--- src/rtl/mem_access_sequencer.sv ---
// Load/store sequencer driving a 32-bit request/acknowledge data bus, stalling the pipeline until done.
// Optional feature: define MEM_MISALIGN_SPLIT_EN to split misaligned accesses into two beats instead of rejecting them.
module mem_access_sequencer #(
    parameter int ADDR_W = 32
) (
    input  logic              iClk,
    input  logic              iRstN,
    input  logic              iValid,
    input  logic [3:0]        iMemControl,
    input  logic [ADDR_W-1:0] iAddr,
    input  logic [31:0]       iWriteData,
    output logic              oStall,
    output logic              oDone,
    output logic [31:0]       oReadData,
    output logic              oMisalign,
    output logic              oBusReq,
    output logic              oBusWe,
    output logic [ADDR_W-1:0] oBusAddr,
    output logic [31:0]       oBusWData,
    output logic [3:0]        oBusBe,
    input  logic              iBusAck,
    input  logic [31:0]       iBusRData
);
    localparam logic [2:0] OP_LW  = 3'd0;
    localparam logic [2:0] OP_LH  = 3'd1;
    localparam logic [2:0] OP_LB  = 3'd2;
    localparam logic [2:0] OP_LHU = 3'd3;
    localparam logic [2:0] OP_LBU = 3'd4;
    localparam logic [2:0] OP_SW  = 3'd5;
    localparam logic [2:0] OP_SH  = 3'd6;
    localparam logic [2:0] OP_SB  = 3'd7;

    typedef enum logic [1:0] {IDLE, BEAT0, BEAT1, DONE} stateT;

    function automatic logic isStore(input logic [2:0] op);
        return (op == OP_SW) || (op == OP_SH) || (op == OP_SB);
    endfunction

    function automatic logic [3:0] sizeMask(input logic [2:0] op);
        case (op)
            OP_LW, OP_SW:         sizeMask = 4'b1111;
            OP_LH, OP_LHU, OP_SH: sizeMask = 4'b0011;
            default:              sizeMask = 4'b0001;
        endcase
    endfunction

    function automatic logic [31:0] laneMask(input logic [3:0] be);
        for (int i = 0; i < 4; i++) begin
            laneMask[8*i +: 8] = {8{be[i]}};
        end
    endfunction

    function automatic logic [31:0] rotLeft(input logic [31:0] w, input logic [1:0] o);
        case (o)
            2'd0:    rotLeft = w;
            2'd1:    rotLeft = {w[23:0], w[31:24]};
            2'd2:    rotLeft = {w[15:0], w[31:16]};
            default: rotLeft = {w[7:0],  w[31:8]};
        endcase
    endfunction

    function automatic logic [31:0] rotRight(input logic [31:0] w, input logic [1:0] o);
        case (o)
            2'd0:    rotRight = w;
            2'd1:    rotRight = {w[7:0],  w[31:8]};
            2'd2:    rotRight = {w[15:0], w[31:16]};
            default: rotRight = {w[23:0], w[31:24]};
        endcase
    endfunction

    function automatic logic [31:0] replicate(input logic [2:0] op, input logic [31:0] d);
        case (op)
            OP_SB:   replicate = {4{d[7:0]}};
            OP_SH:   replicate = {2{d[15:0]}};
            default: replicate = d;
        endcase
    endfunction

    // Expects the accessed bytes already rotated down to bit 0.
    function automatic logic [31:0] extendLoad(input logic [2:0] op, input logic [31:0] w);
        case (op)
            OP_LW:   extendLoad = w;
            OP_LH:   extendLoad = {{16{w[15]}}, w[15:0]};
            OP_LB:   extendLoad = {{24{w[7]}}, w[7:0]};
            OP_LHU:  extendLoad = {16'h0000, w[15:0]};
            OP_LBU:  extendLoad = {24'h000000, w[7:0]};
            default: extendLoad = 32'h0000_0000;
        endcase
    endfunction

    stateT       state, stateNext;
    logic        accept, reject, lastBeat;
    logic [2:0]  opIn;
    logic [1:0]  offIn;
    logic [7:0]  maskIn;
    logic [31:0] mergedRd;

    logic [2:0]  opReg;
    logic [1:0]  offReg;
    logic [3:0]  be1Reg;
    logic        misFlag;
    logic [31:0] b0Data;

    assign opIn   = iMemControl[2:0];
    assign offIn  = iAddr[1:0];
    assign accept = iRstN && (state == IDLE) && iValid && !iMemControl[3];
    // Lanes 7:4 of the shifted mask spill into the next word and form the second beat.
    assign maskIn = {4'b0000, sizeMask(opIn)} << offIn;

`ifdef MEM_MISALIGN_SPLIT_EN
    assign reject = 1'b0;
`else
    always_comb begin
        reject = 1'b0;
        case (opIn)
            OP_LW, OP_SW:         reject = (offIn != 2'b00);
            OP_LH, OP_LHU, OP_SH: reject = offIn[0];
            default:              reject = 1'b0;
        endcase
    end
`endif

    assign lastBeat = (state == BEAT1) || (be1Reg == 4'b0000);
    assign mergedRd = (be1Reg != 4'b0000) ? (b0Data | (iBusRData & laneMask(oBusBe))) : iBusRData;

    always_ff @(posedge iClk or negedge iRstN) begin
        if (!iRstN) begin
            state <= IDLE;
        end else begin
            state <= stateNext;
        end
    end

    always_comb begin
        stateNext = state;
        oBusReq   = 1'b0;
        oStall    = accept;
        oDone     = 1'b0;
        oMisalign = 1'b0;
        case (state)
            IDLE: begin
                if (accept) begin
                    stateNext = reject ? DONE : BEAT0;
                end
            end
            BEAT0: begin
                oBusReq = 1'b1;
                oStall  = 1'b1;
                if (iBusAck) begin
                    stateNext = (be1Reg != 4'b0000) ? BEAT1 : DONE;
                end
            end
            BEAT1: begin
                oBusReq = 1'b1;
                oStall  = 1'b1;
                if (iBusAck) begin
                    stateNext = DONE;
                end
            end
            DONE: begin
                oDone     = !misFlag;
                oMisalign = misFlag;
                stateNext = IDLE;
            end
            default: stateNext = IDLE;
        endcase
    end

    always_ff @(posedge iClk or negedge iRstN) begin
        if (!iRstN) begin
            opReg     <= '0;
            offReg    <= '0;
            be1Reg    <= '0;
            misFlag   <= 1'b0;
            b0Data    <= '0;
            oBusAddr  <= '0;
            oBusWData <= '0;
            oBusBe    <= '0;
            oBusWe    <= 1'b0;
            oReadData <= '0;
        end else if (accept) begin
            opReg   <= opIn;
            offReg  <= offIn;
            misFlag <= reject;
            if (reject) begin
                be1Reg    <= '0;
                oReadData <= '0;
            end else begin
                be1Reg    <= maskIn[7:4];
                oBusAddr  <= {iAddr[ADDR_W-1:2], 2'b00};
                oBusBe    <= maskIn[3:0];
                oBusWe    <= isStore(opIn);
                oBusWData <= rotLeft(replicate(opIn, iWriteData), offIn);
            end
        end else if (oBusReq && iBusAck) begin
            if (lastBeat) begin
                oReadData <= extendLoad(opReg, rotRight(mergedRd, offReg));
            end else begin
                // First half of a split access; the store data is already lane-rotated for both words.
                b0Data   <= iBusRData & laneMask(oBusBe);
                oBusAddr <= oBusAddr + ADDR_W'(4);
                oBusBe   <= be1Reg;
            end
        end
    end
endmodule

--- config.mk ---
export PLATFORM = asap7
export DESIGN_NAME = mem_access_sequencer
export DESIGN_NICKNAME = d
export VERILOG_FILES = /design/src/rtl/mem_access_sequencer.sv
export SDC_FILE = /design/constraint.sdc
export NUM_CORES = 1
export LEC_CHECK = 0
export ABC_AREA = 1
export BUFFER_PORTS_ARGS = -buffer_cell BUFx2_ASAP7_75t_R
export CAP_MARGIN = 0
export CORE_MARGIN = 1
export CORE_UTILIZATION = 28
export CORNER = BC
export DETAILED_ROUTE_END_ITERATION = 6
export PLACE_DENSITY_LB_ADDON = 0.2
export SYNTH_ARGS = -nofsm -noshare
export SYNTH_HDL_FRONTEND = slang
export SYNTH_SLANG_ARGS = --single-unit
--- constraint.sdc ---
# times in ps, capacitances in fF
create_clock -name iClk -period 275 [get_ports iClk]
set_clock_uncertainty 5 [all_clocks]
set_input_delay 27.5 -clock iClk [delete_from_list [all_inputs] [get_ports iClk]]
set_output_delay 27.5 -clock iClk [all_outputs]
set_load 2 [all_outputs]
==> results of run 1 <==
==> worst max-delay path: stages, from the launching register on <==
cell	delay, ps
DFFASRHQNx1	54
AND2x2	24
INVx2	10
NOR2x2	27
NAND3x2	36
BUFx24	29
AOI21x1	19
AOI21x1	14
==> where the power goes <==
group	leakage, µW	internal, µW	switching (µW)
registers	0.0124	957	145
clock network	0.00140	118	237
logic	0.0673	1010	1410
==> kinds of logic after synthesis <==
kind of cell | Yosys count | synth area share (%)
other cells | 2 | 0.0716
compound gates | 353 | 34.6
xor+xnor | 1 | 0.143
simple gates | 298 | 22.3
flops | 107 | 33.2
buf+inv | 217 | 9.64
==> repair_timing <==
item | CTS | global route
setup endpoints to repair | 0 | 1
hold endpoints to repair | 89 | 8
hold buffers | 128 | 8
resized for setup | 0 | 1
==> cells in the final DEF, fill, tap and decap left out, drive strengths merged, types with 26 or more instances in the layout <==
master and n:
TIEHI 107, INV 163, OAI21 102, OA21 44
DFFASRHQN 107, NAND2 206, NOR2 33, AND3 26
AOI21 123, AOI22 47, BUF 383
==> stage by stage <==
step / setup slack (ps) / instance area (µm²)
floorplan: 51.4 / 127
global placement: 31.3 / 145
detailed placement: 29.8 / 145
CTS: 6.97 / 157
global route: 4.42 / 158
finish: -27.4 / 158
==> worst max-delay path by stage <==
stage / slack (ps) / cells past startpoint / endpoint / startpoint
finish: -27 / 7 / oReadData[16] / state[1]
floorplan: 51 / 9 / oReadData[14] / state[1]
global placement: 31 / 6 / oBusAddr[12] / state[1]
global route: 4 / 7 / oBusAddr[5] / state[1]
CTS: 7 / 9 / oReadData[20] / offReg[1]
detailed placement: 30 / 6 / oBusAddr[5] / state[1]
==> per-layer routing <==
layer	global-route usage [%]	vias up	part of all wire (%)
M1	-	3934	-
M7	0	-	0
M5	2.46	0	3.5
M6	0	0	0
M2	19.8	5613	44
M4	2.36	122	7.4
M3	14.8	468	45
==> final cells by class <==
cell class	instances	area [µm²]	share of cell area (%)
tap	154	4.49	2.85
clock buffer	10	1.09	0.694
clock inverter	6	1.33	0.842
tie	109	4.77	3.03
sequential	107	40.6	25.7
inverter	160	7.13	4.53
timing repair buffer	373	28.3	18.0
multi-input combinational	652	69.8	44.3
==> sequential cells by signal, summed over array words and instances, names as in the netlist <==
name	cells
oReadData	32
opReg	3
oBusAddr	30
state	2
oBusWData	32
offReg	2
misFlag	1
oBusWe	1
oBusBe	4
==> summary.md, run 1 <==
| Metric | Value |
|---|---|
| Initial Util | `28.2%` |
| Maximum vdd drop | `6.38 mV` |
| Synthesized instance count | `978` |
| HPWL after DPL | `2.54 mm` |
| Finished Core Util | `36.4%` |
| Routed length on M3 | `1.56 mm` |
| M2 wire length | `1.51 mm` |
| Post-Syn Area | `122 µm²` |
| H-tree Lvls | `3` |
| Syn. warnings | `1` |
| DRC viols | `0` |
| Synth cell types | `28` |
| DRT Pass-1 Iters | `4` |
| # setup viols final | `28` |
| Buffers on Ports | `206` |
| Total Routing Usage GR | `8.02%` |
| Post-synth top area share | `33.2%` |
| Layout Area Growth over Synthesis | `28.9%` |
| Num CTS Buffers | `9` |
| Root buf cell | `BUFx4` |
| Area leader, netlist | `DFFASRHQNx1` |
| Sink Count | `107` |
| Register area share after synthesis | `33.2%` |
| Synth top cells by count | `NAND2x1 (203), INVx1 (153), AOI21x1 (123), DFFASRHQNx1 (107), OAI21x1 (102)` |
| Placer Congestion | `0.571` |
| Post-synthesis async set-or-reset flop share | `100%` |
| Worst hold path class | `in -> reg` |
| CP max FO | `56` |
| Total grt overflow | `0` |
| WL/cell | `2.20 µm` |
| Power Total | `3880 µW` |
| Critical Path AT | `337 ps` |
| PD cells | `24,600 nW/µm²` |
| Leakage Power | `0.0811 µW` |
| Avg Cell Area, Syn | `0.125 µm²` |
| Critical hold path startpoint | `iBusRData[22]` |
| Period utilisation layout | `110%` |
| Critical path launch point type | `register` |
| CP Class | `reg -> reg` |
| Ports | `209` |
| Routed Antenna Nets | `0` |
| Fmax | `3.31 GHz` |
| Max-capacitance violation count | `0` |
| Vias in the first global route | `9,560` |
| Clock-pin slew on the worst setup and hold paths | `25 ps` |
| Slew HR | `17.3%` |
| Worst Hold Slack | `4.62 ps` |
| Reg2reg end | `oReadData[16]` |
| 1st-iter DRT viols | `139` |
| Largest net degree at the start of global routing | `107` |
| Setup bufs post-CTS | `0` |
| RSZ-0062 raised after global routing | `no` |
| Max-slew violation count | `0` |
| First-pass GRT wire length | `5.31 mm` |
| Clock Tree Buf Depth | `2` |
| Failing checks | `negative setup slack` |
| Ys flop type | `DFFASRHQNx1` |
| WL M4 | `255 µm` |
| Worst skew pair latency | `55 ps` |
| # fillers | `2,267` |
| Routed WL | `3.45 mm` |
| Final hold vios | `0` |
| FP Rows | `77` |
| Seq cells post-synth | `107` |
| Min Tclk post-route | `302 ps` |
| Share of layout cells above drive strength 1 | `33.2%` |
| Die height | `22.9 µm` |
| Worst R2R Setup Slack | `-27 ps` |
| Fin cells | `1,571` |
| Status | `complete, but fails checks` |
| Core Footprint | `433 µm²` |
| Placed insts | `1,419` |
| Die footprint | `524 µm²` |
| Most common cell in the synthesized netlist | `NAND2x1` |
| Hold Crit Endpoint | `oReadData[30]` |
| Least-Margin Pin Slew | `265 ps` |
| WP data required | `309 ps` |
| Setup TNS | `-499 ps` |
| Worst reg-to-reg path cell count | `7` |
| Die X | `22.9 µm` |
| Area contributors post-synth | `DFFASRHQNx1 (33%), NAND2x1 (15%), AOI21x1 (12%)` |
| Ant. Diodes | `0` |
| Final nets | `1,516` |
| CP endpoint kind | `register` |
| CTS tree | `built` |
| Vias per std cell | `6.45` |
| Reg2reg start | `state[1]` |
| Setup WS post-layout | `-27.4 ps` |
| Routed vias | `10,100` |
| Hold Path Depth | `5` |
Note: power is estimated with default switching activity, not from simulation.
==> run 2, diff against run 1 <==
- ABC_CLOCK_PERIOD_IN_PS: default -> 275
- CELL_PAD_IN_SITES_DETAIL_PLACEMENT: default -> 1
- CELL_PAD_IN_SITES_GLOBAL_PLACEMENT: default -> 1
- CORE_UTILIZATION: 28 -> 35
==> run 2 against run 1 <==
The flow now finishes without violations. Worst setup slack gained 55 ps. Clock power shrank 6.2%. Sequential power is essentially flat. Largest power group unchanged. Global-route usage grew 1.8 points.
==> summary.md, run 2 (same netlist as run 1, synthesis figures left out) <==
| Metric | Value |
|---|---|
| Die height | `20.7 µm` |
| Final hold vios | `0` |
| Crit-path leading delay family | `buffers and inverters` |
| Largest net degree at the start of global routing | `108` |
| CP Class | `reg -> reg` |
| Final nets | `1,455` |
| Placed insts | `1,406` |
| PD cells | `24,800 nW/µm²` |
| FF/Latch Area | `40.6 µm²` |
| Hold Path Depth | `5` |
| First-pass GRT wire length | `5.34 mm` |
| Reg2reg start | `offReg[1]` |
| Die X | `20.7 µm` |
| Regs by FF count | `oBusWData: 32 flops, oReadData: 32 flops, oBusAddr: 30 flops` |
| Worst reg-to-reg path cell count | `7` |
| HPWL after DPL | `2.50 mm` |
| Max-capacitance violation count | `0` |
| # setup viols final | `0` |
| Critical hold path startpoint | `iBusRData[29]` |
| Routed vias | `10,100` |
| Critical path launch point type | `register` |
| WP data required | `318 ps` |
| Total grt overflow | `0` |
| CP max FO | `23` |
| CTS tree | `built` |
| Setup TNS | `0 ps` |
| Routed WL | `3.43 mm` |
| Max-slew violation count | `0` |
| 1st-iter DRT viols | `164` |
| CP endpoint kind | `register` |
| Most frequent cells in the layout | `BUFx2 (279), NAND2x1 (203), INVx1 (153)` |
| Fin cells | `1,492` |
| Placer Congestion | `0.568` |
| Finished Core Util | `44.3%` |
| Buf/Inv on CP | `2` |
| Share of layout cells above drive strength 1 | `30.2%` |
| Leading cell type in the layout, fill and taps excluded | `BUFx2` |
| Multi-input logic area | `69.8 µm²` |
| Min Tclk post-route | `247 ps` |
| # fillers | `2,417` |
| Slew HR | `26.7%` |
| Vias per std cell | `6.78` |
| CP max-delay cell | `DFFASRHQNx1` |
| Total Routing Usage GR | `9.80%` |
| H-tree Lvls | `3` |
| Least-Margin Pin Slew | `234 ps` |
| Buffers on Ports | `206` |
| Hold Crit Endpoint | `oReadData[21]` |
| Ant. Diodes | `0` |
| Maximum vdd drop | `5.64 mV` |
| DRT Pass-1 Iters | `4` |
| Ports | `209` |
| Setup bufs post-CTS | `0` |
| Fmax | `4.05 GHz` |
| Status | `complete, no violations` |
| DRC viols | `0` |
| Period utilisation layout | `89.9%` |
| Leakage Power | `0.0777 µW` |
| Root buf cell | `BUFx4` |
| Initial Util | `35.7%` |
| Layout Area Growth over Synthesis | `24.1%` |
| Core Footprint | `342 µm²` |
| PostCTS Resize Cnt | `0` |
| Worst Hold Slack | `4.50 ps` |
| FP Rows | `68` |
| Clock-pin slew on the worst setup and hold paths | `23 ps` |
| Worst skew pair latency | `53 ps` |
| Routed Antenna Nets | `0` |
| Most used cell, CP | `NAND2x1` |
| RSZ-0062 raised after global routing | `no` |
| Vias in the first global route | `9,561` |
| WL/cell | `2.30 µm` |
| Reg2reg end | `oReadData[6]` |
| Worst-path cell chain | `BUFx3, NAND2x2, INVx2, AOI22x1, AOI211x1, NAND2x1, NAND2x1` |
| Worst R2R Setup Slack | `28 ps` |
| Critical Path AT | `290 ps` |
| Worst hold path class | `in -> reg` |
| Clock Tree Buf Depth | `2` |
| Num CTS Buffers | `9` |
| Die footprint | `428 µm²` |
| Crit path largest cell delay | `57 ps` |
| Sink Count | `107` |
## run 2: cell count changes in the layout (fill, tap and decap cells not counted), moves of 3 or more
cell,before,now
BUFx2,342,279
CKINVDCx6p67,3,0
BUFx6f,6,9
BUFx3,24,27
## run 2: how the worst max path moves through the flow
stage          cells after the start  slack (ps)       endpoint  startpoint
5_1_grt                            8          22  oReadData[22]    state[1]
2_1_floorplan                      9          51  oReadData[14]    state[1]
4_1_cts                            8          33  oReadData[18]    state[1]
3_5_place_dp                       8          38  oReadData[18]    state[1]
3_3_place_gp                       8          39  oReadData[29]    state[1]
6_report                           7          28   oReadData[6]   offReg[1]
## run 2: routing by layer
layer	share of wire [%]	routed length [µm]	global-route usage [%]	vias up
M7	0	0	0	-
M6	0	0	0	0
M5	3.7	126	2.98	2
M4	8.5	290	2.52	118
M3	45	1550	18.1	549
M2	43	1460	24.5	5633
M1	-	-	-	3811
## run 2: worst min-delay path, stage by stage
cell     delay, ps
BUFx2           14
AOI22x1          8
AOI21x1          8
OAI21x1         10
AOI21x1          7
## run 2: metrics by stage
step	setup slack (ps)	power, µW	cell area [µm²]
final	27.9	3750	152
after global routing	22.2	3920	152
after floorplan	51.4	2900	127
after CTS	33.3	3770	151
after global placement	39.3	3410	145
after detailed placement	37.7	3420	145
## run 2: layout make-up
class / instances / share of cell area, %
multi-input cells: 652 / 46.0
flip-flops and latches: 107 / 26.7
clock inverters: 3 / 0.173
repair buffers: 312 / 15.7
well taps: 136 / 2.62
clock buffers: 13 / 0.904
inverters: 160 / 4.69
tie cells: 109 / 3.14
## run 2: power breakdown
group | total, µW | internal (µW) | switching [µW]
sequential | 1100 | 956 | 143
combinational | 2320 | 934 | 1390
clock | 333 | 125 | 209
total | 3750 | 2020 | 1740
## run 2: repair_timing
item | CTS | global route
endpoints found under the setup margin | 0 | 0
hold buffers | 67 | 3
endpoints found under the hold margin | 37 | 4
